==> src/rtl/ramb4_s2_arb2.sv <==
// Round-robin arbiter/sequencer for port A of a 2048x2 dual-port block RAM.
// Optional post-reset clear sweep; stalls port-A accesses colliding with port B.
module ramb4_s2_arb2 #(
  parameter bit         CLEAR_ON_RST = 1'b1,
  parameter logic [1:0] CLEAR_VAL    = 2'b00
) (
  input  logic        clk_i,
  input  logic        rst_i,
  input  logic        req0_i,
  input  logic        req1_i,
  input  logic        we0_i,
  input  logic        we1_i,
  input  logic [10:0] addr0_i,
  input  logic [10:0] addr1_i,
  input  logic [1:0]  di0_i,
  input  logic [1:0]  di1_i,
  output logic        gnt0_o,
  output logic        gnt1_o,
  output logic        vld0_o,
  output logic        vld1_o,
  input  logic        enb_mon_i,
  input  logic        web_mon_i,
  input  logic [10:0] addrb_mon_i,
  output logic        ena_o,
  output logic        wea_o,
  output logic [10:0] addra_o,
  output logic [1:0]  dia_o,
  output logic        rsta_o,
  input  logic [1:0]  doa_i,
  output logic        ready_o,
  output logic        stall_o
);

  typedef enum logic {ST_CLEAR, ST_RUN} state_t;

  state_t      state_q, state_d;
  logic [10:0] cnt_q, cnt_d;
  logic        last_q, last_d;
  logic        first_q;
  logic        vld0_q, vld1_q, ready_q;
  logic [10:0] addra_q;
  logic [1:0]  dia_q;

  logic        active, run, cand_vld, cand_sel, cand_we, collide, issue;
  logic [10:0] cand_addr;
  logic [1:0]  cand_di;

  // DOA is wired straight from the RAM to the clients; only VLD qualifies it.
  logic unused_doa;
  assign unused_doa = ^doa_i;

  assign rsta_o = 1'b0;

  always_comb begin
    // The cycle right after reset is kept quiet: no RAM access, no grant.
    active    = ~rst_i & ~first_q;
    run       = (state_q == ST_RUN);
    cand_sel  = 1'b0;
    cand_vld  = 1'b0;
    cand_we   = 1'b0;
    cand_addr = cnt_q;
    cand_di   = CLEAR_VAL;
    if (!run) begin
      cand_vld = 1'b1;
      cand_we  = 1'b1;
    end else begin
      cand_sel  = (req0_i & req1_i) ? ~last_q : req1_i;
      cand_vld  = req0_i | req1_i;
      cand_we   = cand_sel ? we1_i   : we0_i;
      cand_addr = cand_sel ? addr1_i : addr0_i;
      cand_di   = cand_sel ? di1_i   : di0_i;
    end

    collide = enb_mon_i & (addrb_mon_i == cand_addr) & (web_mon_i | cand_we);
    issue   = active & cand_vld & ~collide;
    stall_o = active & cand_vld & collide;
    gnt0_o  = issue & run & ~cand_sel;
    gnt1_o  = issue & run & cand_sel;

    ena_o   = issue;
    wea_o   = issue & cand_we;
    addra_o = rst_i ? 11'd0 : (issue ? cand_addr : addra_q);
    dia_o   = rst_i ? 2'd0  : (issue ? cand_di   : dia_q);

    vld0_o  = vld0_q & ~rst_i;
    vld1_o  = vld1_q & ~rst_i;
    ready_o = ready_q & ~rst_i;

    state_d = state_q;
    cnt_d   = cnt_q;
    last_d  = last_q;
    if (issue && !run) begin
      cnt_d = cnt_q + 11'd1;
      if (cnt_q == 11'h7FF) state_d = ST_RUN;
    end
    if (issue && run) last_d = cand_sel;
  end

  always_ff @(posedge clk_i) begin
    if (rst_i) begin
      state_q <= CLEAR_ON_RST ? ST_CLEAR : ST_RUN;
      cnt_q   <= 11'd0;
      last_q  <= 1'b1;
      first_q <= 1'b1;
      vld0_q  <= 1'b0;
      vld1_q  <= 1'b0;
      ready_q <= 1'b0;
      addra_q <= 11'd0;
      dia_q   <= 2'd0;
    end else begin
      state_q <= state_d;
      cnt_q   <= cnt_d;
      last_q  <= last_d;
      first_q <= 1'b0;
      vld0_q  <= gnt0_o & ~we0_i;
      vld1_q  <= gnt1_o & ~we1_i;
      ready_q <= (state_d == ST_RUN);
      if (issue) begin
        addra_q <= cand_addr;
        dia_q   <= cand_di;
      end
    end
  end

endmodule

==> config.mk <==
export PLATFORM = asap7
export DESIGN_NAME = ramb4_s2_arb2
export DESIGN_NICKNAME = d
export VERILOG_FILES = /design/src/rtl/ramb4_s2_arb2.sv
export SDC_FILE = /design/constraint.sdc
export NUM_CORES = 1
export LEC_CHECK = 0
export BUFFER_PORTS_ARGS = -buffer_cell BUFx3_ASAP7_75t_R
export CAP_MARGIN = 25
export CORE_AREA = 1 1 13.7 13.9
export CORNER = TC
export DETAILED_ROUTE_END_ITERATION = 10
export DIE_AREA = 0 0 14.7 14.9
export GPL_TIMING_DRIVEN = 0
export PLACE_DENSITY_LB_ADDON = 0.05
export SLEW_MARGIN = 20
export SYNTH_ARGS = -nofsm -noshare
export SYNTH_HDL_FRONTEND = slang
export SYNTH_SLANG_ARGS = --single-unit
==> constraint.sdc <==
# times in ps, capacitances in fF
create_clock -name clk_i -period 1068 [get_ports clk_i]
set_input_delay 106.8 -clock clk_i [delete_from_list [all_inputs] [get_ports clk_i]]
set_output_delay 106.8 -clock clk_i [all_outputs]
set_load 0.5 [all_outputs]
==> summary.md, run 1 <==
| Metric | Value |
|---|---|
| Synth Instances | ~340 |
| Synth Cell Area | 39.7 um2 |
| Vias per cell | roughly 6.7 |
| Worst setup path end | addra_o[6] |
| Hold WC Path Type | in2reg |
| Post-synthesis adder-cell area fraction | 0% |
| Worst r2r dst | addra_q[6] |
| GR peak layer | M2 |
| Routed Antenna Nets | 0 |
| Maxcap violations | 0 |
| DR WL/cell | between 2 and 2.5 um |
| YS warnings | 1 |
| Worst EP required | 961 ps |
| Hold-fix buffers, CTS | 0 |
| Leakage | 0.0461 uW |
| Cells along the critical path | INVx2 > AO21x2 > BUFx4f > AOI211x1 > OR4x1 > OR5x1 > OR4x1 > BUFx3 > NAND2x2 > BUFx4f > AO21x2 > BUFx3 |
| TritonCTS clock tree | built |
| Critical Path Start | last_q |
| FILL cells | 830 |
| Max Clock Skew | just under 4 ps |
| 1st-iter DRT viols | 44 |
| Setup WS post-layout | 466 ps |
| Number of global-route vias before repair | 3,221 |
| DP Area | ~48 um2 |
| Clock Root Buffer | BUFx4 |
| Final period utilization | 56.4% |
| M3 usage | 14.2% |
| Post-Syn Area per Cell | 0.115 um2 |
| IR drop worst, VDD | 0.456 mV |
| Reg clk slew, reported paths | 22 ps |
| H-tree levels | 2 |
| Finished Core Util | 30.3% |
| M4 global-route usage | around 2% |
| Reg2Reg Setup Slack | 632 ps |
| Pwr/cell area | 1580 mW/mm2 |
| Routability cong. | around 0.56 |
| Pre-antenna DRT Iters | 2 |
| Die span in x | 14.7 um |
| Number of distinct library cells after synthesis | 42 |
| Status | completed |
| Insertion delay to the later sink of the worst-skew pair | 56 ps |
| CP arrival | 495 ps |
| M2 usage | 16.2% |
| Compound-Gate Fraction of Synth Area | 28.2% |
| CTS resizes | 0 |
| Die Area | 219 um2 |
| IO Count | 69 |
| Hold slack | 54.7 ps |
| Bufs on Longest Clock Path | 2 |
| Main combinational cell family by area after synthesis | simple AND/OR/NAND/NOR gates |
| Gr ovfl total | 0 |
| Slew headroom | 78.4% |
| Maximum clock rate | 1660 MHz |
| Predominant post-synthesis flop cell | DFFHQNx1 |
| Pre-CTS WS | 483 ps |
| Worst-Margin Slew | 69.0 ps |
| Nets | between 400 and 500 |
| FFs w/ async S/R, synth | 0% |
| Setup repair after global routing missed its margin | false |
| Post-route design area | a little under 50 um2 |
| Type of the worst setup path | reg2out |
| FP Rows | between 40 and 50 |
| Final wirelength | 1.26 mm |
| R2R cell count | 11 |
| Share of cells above drive strength 1 | between 40% and 50% |
| Vias | 3,379 |
| GRT Overall Usage | approximately 7% |
| Reg2reg start | last_q |
| Kind of end point of the critical path | primary output |
| CORE AREA | 160 um2 |
| Final TNS setup | 0 ps |
| Final hold violations | 0 |
| Final min period | around 600 ps |
| ANT cells | 0 |
| Max incr delay on CP | 79 ps |
| Syn nets | between 300 and 400 |
| Max Fanout on Critical Path | 10 |
| Clk sinks | 29 |
| Simple logic cell fraction of the synthesized area | 33.2% |
| Seq cells post-synth | 29 |
| Crit path launch type | flip-flop |
| First-pass GRT wire length | 1.86 mm |
| Post-CTS Repair Setup Buffers | 0 |
| CP max stage cell | DFFHQNx1 |
| Initial Util | about a quarter |
| Seq/Total Area, Yosys | 21.3% |
| Setup Viol. Count Final | 0 |
| Pin count of the biggest net entering global routing | 11 |
| Port Buffers | 62 |
| Detail Placement HPWL | 1.02 mm |
| Area growth, synth to finish | 22.5% |
| Die height | 14.9 um |
| Cts bufs inserted | 5 |
| Xor/xnor cell area share of the yosys netlist | 8.12% |
| DRC errors left | 0 |
| Max-slew violations | 0 |
## metrics by stage
stage          power [uW]  cells
6_report             76.9    508
5_1_grt              79.5    508
4_1_cts              77.5    508
3_5_place_dp         54.6    500
3_3_place_gp         54.7    500
2_1_floorplan        47.3    344
## kinds of logic after synthesis
family                    Yosys count
other                               1
buffers and inverters              58
and+or+nand+nor                   140
DFF                                29
xor gates and xnor gates           20
AOI/OAI and AO/OA                  96
## flip-flops by register name (all words and copies together) (netlist names)
name,count
addra_q,11
dia_q,2
first_q,1
ready_q,1
cnt_q,11
last_q,1
vld1_q,1
vld0_q,1
## cell usage after synthesis (all sizes together), types with 3 or more instances
cell,instances,share of area [%]
AND2,16,3.5
AND3,31,6.9
AND4,13,3.3
AO21,39,9.0
AO221,7,2.6
AOI21,6,1.8
AOI211,4,1.8
BUF,25,5.3
DFFHQN,29,21
INV,33,3.8
NAND2,19,4.3
NAND3,3,1.2
NOR2,26,5.7
NOR3,4,1.6
OA21,16,4.1
OA211,10,2.9
OR2,5,1.1
OR3,16,3.5
OR4,4,1.0
XNOR2,10,4.1
XOR2,10,4.0
## routing by layer
layer / share of wire (%) / wire [um]
M4: 4.8 / 61
M3: 48 / 611
M6: 0 / 0
M2: 44 / 553
M5: 2.9 / 36
M7: 0 / 0
## worst min-delay path by stage
stage	start	cells after the start	end
final	rst_i	1	first_q
after global routing	rst_i	1	first_q
after CTS	rst_i	1	first_q
after detailed placement	addra_q[0]	2	addra_q[0]
after global placement	addra_q[0]	2	addra_q[0]
after floorplan	addra_q[0]	2	addra_q[0]
## power breakdown
group / internal (uW) / switching, uW / leakage [uW]
logic: 10.6 / 9.66 / 0.0388
clock network: 11.4 / 12.2 / 0.000878
registers: 32.5 / 0.444 / 0.00636
total: 54.5 / 22.3 / 0.0461
## critical path, delay by kind of cell, from the launching register on
kind                   cells  cell delay [ps]
AOI/OAI and AO/OA          3               73
DFF                        1               79
buffers and inverters      5              127
and+or+nand+nor            4              153
## layout make-up
type,count,area (um2),area share (%)
Buffer,25,2.10,4.32
Clock buffer,7,0.700,1.44
Clock inverter,1,0.0729,0.150
Inverter,33,1.49,3.06
Multi-Input combinational cell,256,27.6,56.7
Sequential cell,29,8.46,17.4
Tap cell,94,2.74,5.64
Tie cell,1,0.0437,0.0900
Timing Repair Buffer,62,5.42,11.2
## cell usage in the layout (no fill, tap or decap), drive strengths merged, types with 2 or more instances in the layout
| cell | instances |
|---|---|
| XNOR2 | 10 |
| NOR2 | 26 |
| OA22 | 2 |
| AND4 | 13 |
| AO211 | 2 |
| AO22 | 2 |
| OA21 | 16 |
| BUF | 94 |
| AO21 | 39 |
| OR4 | 4 |
| NAND3 | 3 |
| AOI21 | 6 |
| AOI211 | 4 |
| NAND2 | 19 |
| XOR2 | 10 |
| INV | 34 |
| OR5 | 2 |
| OR2 | 5 |
| AND3 | 31 |
| OR3 | 16 |
| DFFHQN | 29 |
| AND2 | 16 |
| AO221 | 7 |
| OA211 | 10 |
| NOR3 | 4 |
| OAI21 | 2 |
No activity file was read; power rests on OpenSTA's default activity.
==> run 2: changes to the inputs <==
Settings changed: ABC_AREA from default to 1, CORE_AREA 1 1 13.7 13.9 to 1 1 13.2 13.4, DIE_AREA 0 0 14.7 14.9 to 0 0 14.2 14.4.
Clock period 1068 ps to 550 ps, I/O delays scaled along.
==> run 2 against run 1 <==
  * Power increased by 110%
  * Largest cell class unchanged
  * Clock skew decreased by 0.19 ps
  * Sequential cell count unchanged
  * Wire length decreased by 26%
  * Die area decreased by 6.6%
  * Sequential power increased by 97%
  * Register-to-register slack got worse by 480 ps
  * Synthesized cell count decreased by 7.0%
  * Design area decreased by 5.6%
  * Setup slack got worse by 430 ps
  * Worst hold slack got worse by 39 ps
==> summary.md, run 2 <==
| Metric | Value |
|---|---|
| Bufs on Longest Clock Path | 2 (unchanged) |
| Number of global-route vias before repair | 2,781 (-14%) |
| Synth Cell Area | 36.5 um2 (-7.9%) |
| 1st-iter DRT viols | 38 (-14%) |
| Vias per cell | 5.62 (-16%) |
| GRT Overall Usage | 5.91% (-1.1 points) |
| Reg clk slew, reported paths | 21 ps (about the same) |
| Worst EP required | 495 ps (-466 ps) |
| Setup Viol. Count Final | 0 (unchanged) |
| Post-Syn Area per Cell | 0.114 um2 (-1.0%) |
| Insertion delay to the later sink of the worst-skew pair | 57 ps (about the same) |
| Type of the worst setup path | reg2out |
| Clock Root Buffer | BUFx4 |
| Maxcap violations | 0 (unchanged) |
| Detail Placement HPWL | 783 um (-23%) |
| IO Count | 69 (unchanged) |
| Pwr Total | 160 uW (+110%) |
| Max Fanout on Critical Path | 10 (unchanged) |
| ANT cells | 0 (unchanged) |
| Port Buffers | 65 (+4.8%) |
| Number of distinct library cells after synthesis | 24 (-43%) |
| Largest regs | addra_q x11, cnt_q x11, dia_q x2 |
| Clk sinks | 29 (unchanged) |
| H-tree levels | 2 (unchanged) |
| YS warnings | 1 (unchanged) |
| Max Clock Skew | 3.69 ps (-0.191 ps) |
| Pwr/cell area | 3480 mW/mm2 (+120%) |
| Slew headroom | 66.5% (-12 points) |
| Most common cell in the netlist | NAND2x1 |
| Synth top area share | 23.2% (+1.8 points) |
| Die height | 14.4 um (-3.4%) |
| Routed Antenna Nets | 0 (unchanged) |
| Commonest cells in the netlist | NAND2x1 (50), NOR2x1 (46), INVx1 (40) |
| Seq cells post-synth | 29 (unchanged) |
| Pin count of the biggest net entering global routing | 11 (unchanged) |
| CORE AREA | 148 um2 (-7.9%) |
| Die span in x | 14.2 um (-3.4%) |
| DRC errors left | 0 (unchanged) |
| FFs w/ async S/R, synth | 0% (unchanged) |
| Leakage | 0.0411 uW (-11%) |
| Final TNS setup | 0 ps (unchanged) |
| Routability cong. | 0.536 (-3.8%) |
| Crit path launch type | flip-flop |
| Maximum clock rate | slightly below 2000 MHz |
| IR drop worst, VDD | 1.06 mV (+130%) |
| Synth Instances | 320 (-7.0%) |
| Synth area leaders | DFFHQNx1 (23%), NAND2x1 (12%), NOR2x1 (11%) |
| Initial Util | 24.7% (about the same) |
| Max-slew violations | 0 (unchanged) |
| CTS resizes | 0 (unchanged) |
| Commonest non-fill, non-tap cell in the layout | BUFx3 |
| Die Area | 204 um2 (-6.6%) |
| DR WL/cell | 1.93 um (-22%) |
| Final period utilization | 93.9% |
| TritonCTS clock tree | built |
| Area growth, synth to finish | 25.7% |
| Worst-Margin Slew | 107 ps (+38.2 ps) |
| Reg2Reg Setup Slack | 150 ps (-482 ps) |
| Cell accounting for the most synthesized area | DFFHQNx1 |
| FP Rows | 45 (-4.3%) |
| Syn nets | 367 (-6.1%) |
| Seq/Total Area, Yosys | 23.2% (+1.8 points) |
| Status | completed |
| First-pass GRT wire length | 1.44 mm (-22%) |
| Predominant post-synthesis flop cell | DFFHQNx1 |
| Vias | 2,718 (-20%) |
| Final wirelength | 932 um (-26%) |
| Post-CTS Repair Setup Buffers | 0 (unchanged) |
| R2R cell count | 12 (+1) |
| Final min period | 517 ps |
| Hold path cells | 2 (+1) |
| Pre-antenna DRT Iters | 4 (+2) |
| Share of cells above drive strength 1 | 33.0% (-11 points) |
| Final hold violations | 0 (unchanged) |
| CP arrival | 462 ps (-34 ps) |
| Cts bufs inserted | 5 (unchanged) |
| Hold WC Path Type | in2reg |
| Gr ovfl total | 0 (unchanged) |
| FILL cells | 787 (-5.2%) |
| Kind of end point of the critical path | primary output |
| Setup repair after global routing missed its margin | false |
| Most frequent cells in the layout | BUFx3 (69), NAND2x1 (50), NOR2x1 (46) |
| Nets | 440 (-4.3%) |
-- run 2: cell count changes in the layout (fill, tap and decap cells not counted), moves of 13 or more --
cell / change
AND4x1: -13
OR3x1: -15
AOI21x1: +23
NAND2x1: +32
AO21x1: -19
AND3x1: -19
OAI21x1: +27
NOR2x1: +20
OA21x2: -16
-- run 2: area by class of cell --
| class | instances | area [um2] | share of cell area, % |
|---|---|---|---|
| flip-flops and latches | 29 | 8.46 | 18.4 |
| multi-input cells | 230 | 24.3 | 52.9 |
| well taps | 90 | 2.62 | 5.72 |
| repair buffers | 66 | 5.76 | 12.5 |
| inverters | 44 | 1.98 | 4.32 |
| plain buffers | 16 | 1.78 | 3.88 |
| clock buffers | 8 | 0.991 | 2.16 |
| tie cells | 1 | 0.0437 | 0.0953 |
-- run 2: kinds of logic after synthesis --
logic type,count (synthesis),synth area share (%)
and+or+nand+nor,146,38.6
AOI/OAI and AO/OA,70,21.7
buffers and inverters,60,10.3
DFF,29,23.2
xor gates and xnor gates,14,6.15
other,1,0.120
-- run 2: through the flow --
stage	worst slack [ps]	util (%)	hold slack, ps	std cells	instance area, um2
after floorplan	162	-	44.4	320	36.5
after global placement	77.8	30.4	60.2	475	44.8
after detailed placement	77.8	30.4	59.4	475	44.8
after CTS	28.3	31.1	13.7	484	45.9
after global routing	8.21	31.1	13.0	484	45.9
final	33.4	31.1	16.0	484	45.9
-- run 2: path summary, 6_finish.rpt --
check / from / end
setup / recovery: last_q / addra_o[4]
hold / removal: rst_i / first_q
setup reg to reg: last_q / addra_q[9]
hold reg to reg: cnt_q[9] / cnt_q[9]
-- run 2: where the power goes --
group / internal [uW] / total, uW / switching, uW / leakage, uW
sequential: 64.2 / 65.1 / 0.862 / 0.00641
combinational: 17.8 / 37.5 / 19.7 / 0.0334
clock: 33.3 / 57.3 / 24.0 / 0.00128
total: 115 / 160 / 44.5 / 0.0411
-- run 2: timing repair --
| action | in CTS | in global routing |
|---|---|---|
| hold buffers | 1 | 0 |
| endpoints found under the setup margin | 0 | 0 |
| endpoints found under the hold margin | 1 | 0 |
-- run 2: worst max-delay path: stages, from the launching register on --
cell,delay (ps)
DFFHQNx1,62
INVx2,14
AOI21x1,32
BUFx6f,34
AOI21x1,11
AO21x1,29
XOR2x2,41
NAND2x1,11
NOR2x1,16
AOI21x1,42
BUFx6f,42
NAND2x1,14
AND3x1,29
BUFx3,19
-- run 2: per-layer routing --
metal  track usage (%)  vias to the layer above  routed length [um]
M5                2.92                        0                  59
M3                11.3                      109                 435
M7                   0                        -                   0
M1                   -                     1145                   -
M6                   0                        0                   0
M2                12.8                     1412                 385
M4                1.88                       52                  51
==> run 3: changes to the inputs <==
Settings changed: CORE_AREA 1 1 13.2 13.4 to 2 2 14.2 14.4, DIE_AREA 0 0 14.2 14.4 to 0 0 16.2 16.4, RECOVER_POWER from default to 25.
Clock period 550 ps to 470 ps, I/O delays scaled along.
==> run 3 against run 2 <==
  * The run now ends with setup timing unresolved
  * Largest power group unchanged
  * Clock power increased by 3.8%
  * Power increased by 17%
  * Worst hold slack got worse by 6.9 ps
  * Non-clock buffer count increased by 39
  * Clock skew decreased by 0.38 ps
  * Setup slack got worse by 38 ps
==> summary.md, run 3 (synthesis gave the netlist of run 2 again) <==
| Metric | Value |
|---|---|
| Status | finished with violations |
| Failing checks | setup timing |
| ANT cells | 0 (unchanged) |
| TritonCTS clock tree | built |
| Most frequent cells in the layout | BUFx3 (97), NAND2x1 (46), NOR2x1 (45) |
| Vias per cell | 5.49 (-2.3%) |
| DR WL/cell | 2.04 um (+6.1%) |
| H-tree levels | 2 (unchanged) |
| Final min period | 475 ps |
| Max Clock Skew | 3.31 ps (-0.380 ps) |
| CP arrival | 428 ps (-34 ps) |
| Final wirelength | 1.07 mm (+15%) |
| Logic pwr share | 27.5% (+4.0 points) |
| Crit path launch type | flip-flop |
| Multi-input logic area | 24.6 um2 (+1.2%) |
| Post-route design area | 50.1 um2 (+9.2%) |
| IO Count | 69 (unchanged) |
| Register share of total power | 40.7% (about the same) |
| Setup WS post-layout | -4.57 ps (-37.9 ps) |
| Maximum clock rate | about 2100 MHz |
| DRC errors left | 0 (unchanged) |
| FILL cells | 789 (+0.25%) |
| Max Fanout on Critical Path | 6 (-4) |
| Final hold violations | 0 (unchanged) |
| Cells along the critical path | OAI21x1 > BUFx6f > NOR2x2 > INVx2 > AOI21x1 > NAND2x1 > NAND2x1 > NOR2x1 > NAND2x1 > NOR2x1 > AOI21x1 > BUFx6f > BUFx12f > NAND2x1 > AND3x1 > BUFx3 |
| FP Rows | 45 (unchanged) |
| Most frequent CP cell | NAND2x1 |
| DP Area | 44.8 um2 (unchanged) |
| Finished Core Util | 34.1% (+3.0 points) |
| Final period utilization | 101% |
| M3 wire length | 503 um (+16%) |
| CP Buf/Inv Count | 5 (+1) |
| Share of cells above drive strength 1 | 40.4% (+7.4 points) |
| Gr ovfl total | 0 (unchanged) |
| IR drop worst, VDD | 0.981 mV (-7.8%) |
| Commonest non-fill, non-tap cell in the layout | BUFx3 |
| Switching share of power | 29.8% (+1.9 points) |
| Clk sinks | 29 (unchanged) |
| Reg clk slew, reported paths | 22 ps (about the same) |
| GRT Overall Usage | 5.07% (-0.84 points) |
| M4 wire len | 55 um (+7.8%) |
| Max-slew violations | 0 (unchanged) |
| Cts bufs inserted | 5 (unchanged) |
| First-pass GRT wire length | 1.61 mm (+12%) |
| Insertion delay to the later sink of the worst-skew pair | 57 ps (about the same) |
| Largest regs | addra_q x11, cnt_q x11, dia_q x2 |
| Worst-Margin Slew | 72.9 ps (-34.3 ps) |
| Die Area | 266 um2 (+30%) |
| Reg area | 8.46 um2 (unchanged) |
| Clk pwr share | 31.8% (-4.0 points) |
| Largest delay contributor family on the critical path | simple AND/OR/NAND/NOR gates |
| Kind of end point of the critical path | primary output |
| M2 WL | 425 um (+10%) |
| Worst EP required | 423 ps (-72 ps) |
| Pin count of the biggest net entering global routing | 11 (unchanged) |
| Leakage | 0.0488 uW (+19%) |
| Slew headroom | 77.2% (+11 points) |
| Pwr/cell area | 3730 mW/mm2 (+7.1%) |
| Die span in x | 16.2 um (+14%) |
| Routability cong. | 0.541 (+1.0%) |
| Number of global-route vias before repair | 2,918 (+4.9%) |
| P_int | 131 uW (+14%) |
| Die height | 16.4 um (+14%) |
| Sw power | 55.7 uW (+25%) |
| CORE AREA | 147 um2 (-0.45%) |
| Detail Placement HPWL | 860 um (+9.9%) |
| Initial Util | 24.9% (+0.11 points) |
| Maxcap violations | 0 (unchanged) |
| CP max stage cell | DFFHQNx1 |
| Setup repair after global routing missed its margin | true |
| Setup Viol. Count Final | 6 (+6) |
| Nets | 479 (+8.9%) |
| Max incr delay on CP | 62 ps (about the same) |
| 1st-iter DRT viols | 26 (-32%) |
| Vias | 2,870 (+5.6%) |
| Port Buffers | 65 (unchanged) |
| Area growth, synth to finish | 37.3% |
| Type of the worst setup path | reg2out |
| Bufs on Longest Clock Path | 2 (unchanged) |
| Pre-antenna DRT Iters | 2 (-2) |
| Routed Antenna Nets | 0 (unchanged) |
| Hold WC Path Type | in2reg |
| Clock Root Buffer | BUFx4 |
[run 3: cell types whose count changed in the layout (fill, tap and decap cells not counted), moves of 2 or more]
cell,previous run,this run
BUFx3,69,97
BUFx6f,5,11
NAND2x1,50,46
NAND2x2,0,4
BUFx12f,1,3
BUFx2,8,10
INVx3,0,2
[run 3: repair_timing]
| item | 4_1_cts | 5_1_grt |
|---|---|---|
| endpoints found under the setup margin | 16 | 16 |
| pin swaps | 22 | 7 |
| hold endpoints to repair | 1 | 0 |
| hold buffers | 1 | 0 |
| cloned | 1 | 0 |
| setup buffers | 33 | 5 |
| resized for setup | 8 | 8 |
[run 3: worst reg2reg max path, stage delays in order (launching register included)]
cell and delay [ps]:
DFFHQNx1 62, OAI21x1 37, BUFx6f 32, OAI21x1 13, OAI21x1 23, BUFx3 25, NOR2x1 12, NOR2x1 14
NAND2x1 11, NOR2x1 14, NAND2x1 12, OAI21x1 25, BUFx3 28, BUFx12f 17, BUFx3 29, OAI21x1 20
AOI21x1 13
[run 3: worst paths after layout]
kind	slack, ps	endpoint	from	depth (start not counted)
setup / recovery	-5	addra_o[9]	last_q	16
hold / removal	9	first_q	rst_i	2
setup reg to reg	72	cnt_q[4]	last_q	16
hold reg to reg	59	cnt_q[9]	cnt_q[9]	1
[run 3: final cells by class]
cell class	count	area share (%)
Buffer	16	4.25
Clock buffer	6	1.42
Clock inverter	2	0.291
Inverter	44	3.98
Multi-Input combinational cell	230	49.0
Sequential cell	29	16.9
Tap cell	90	5.23
Tie cell	1	0.0872
Timing Repair Buffer	105	18.9
[run 3: routing by layer]
metal	global-route usage [%]	vias up	part of all wire, %
M7	0	-	0
M6	0	0	0
M5	2.65	0	8.0
M4	1.66	55	5.1
M3	10.0	97	47
M2	10.4	1495	40
M1	-	1223	-
[run 3: power by group through the flow]
stage,registers [uW],clock network (uW),logic [uW]
floorplan,78.9,0,27.4
global placement,79.1,0,44.6
detailed placement,79.0,0,44.5
CTS,76.1,61.8,50.6
global route,76.1,64.6,54.4
finish,76.1,59.5,51.5
[run 3: metrics by stage]
step                TNS, ps  hold WS, ps  instances  setup WS, ps  power (uW)
CTS                   -74.6         4.88        518         -8.02         189
floorplan                 0         36.4        320          89.7         106
finish                -17.8         9.01        523         -4.57         187
global route           -300         5.35        523         -25.3         195
detailed placement        0         52.3        475          7.65         124
global placement          0         52.7        475          4.70         124
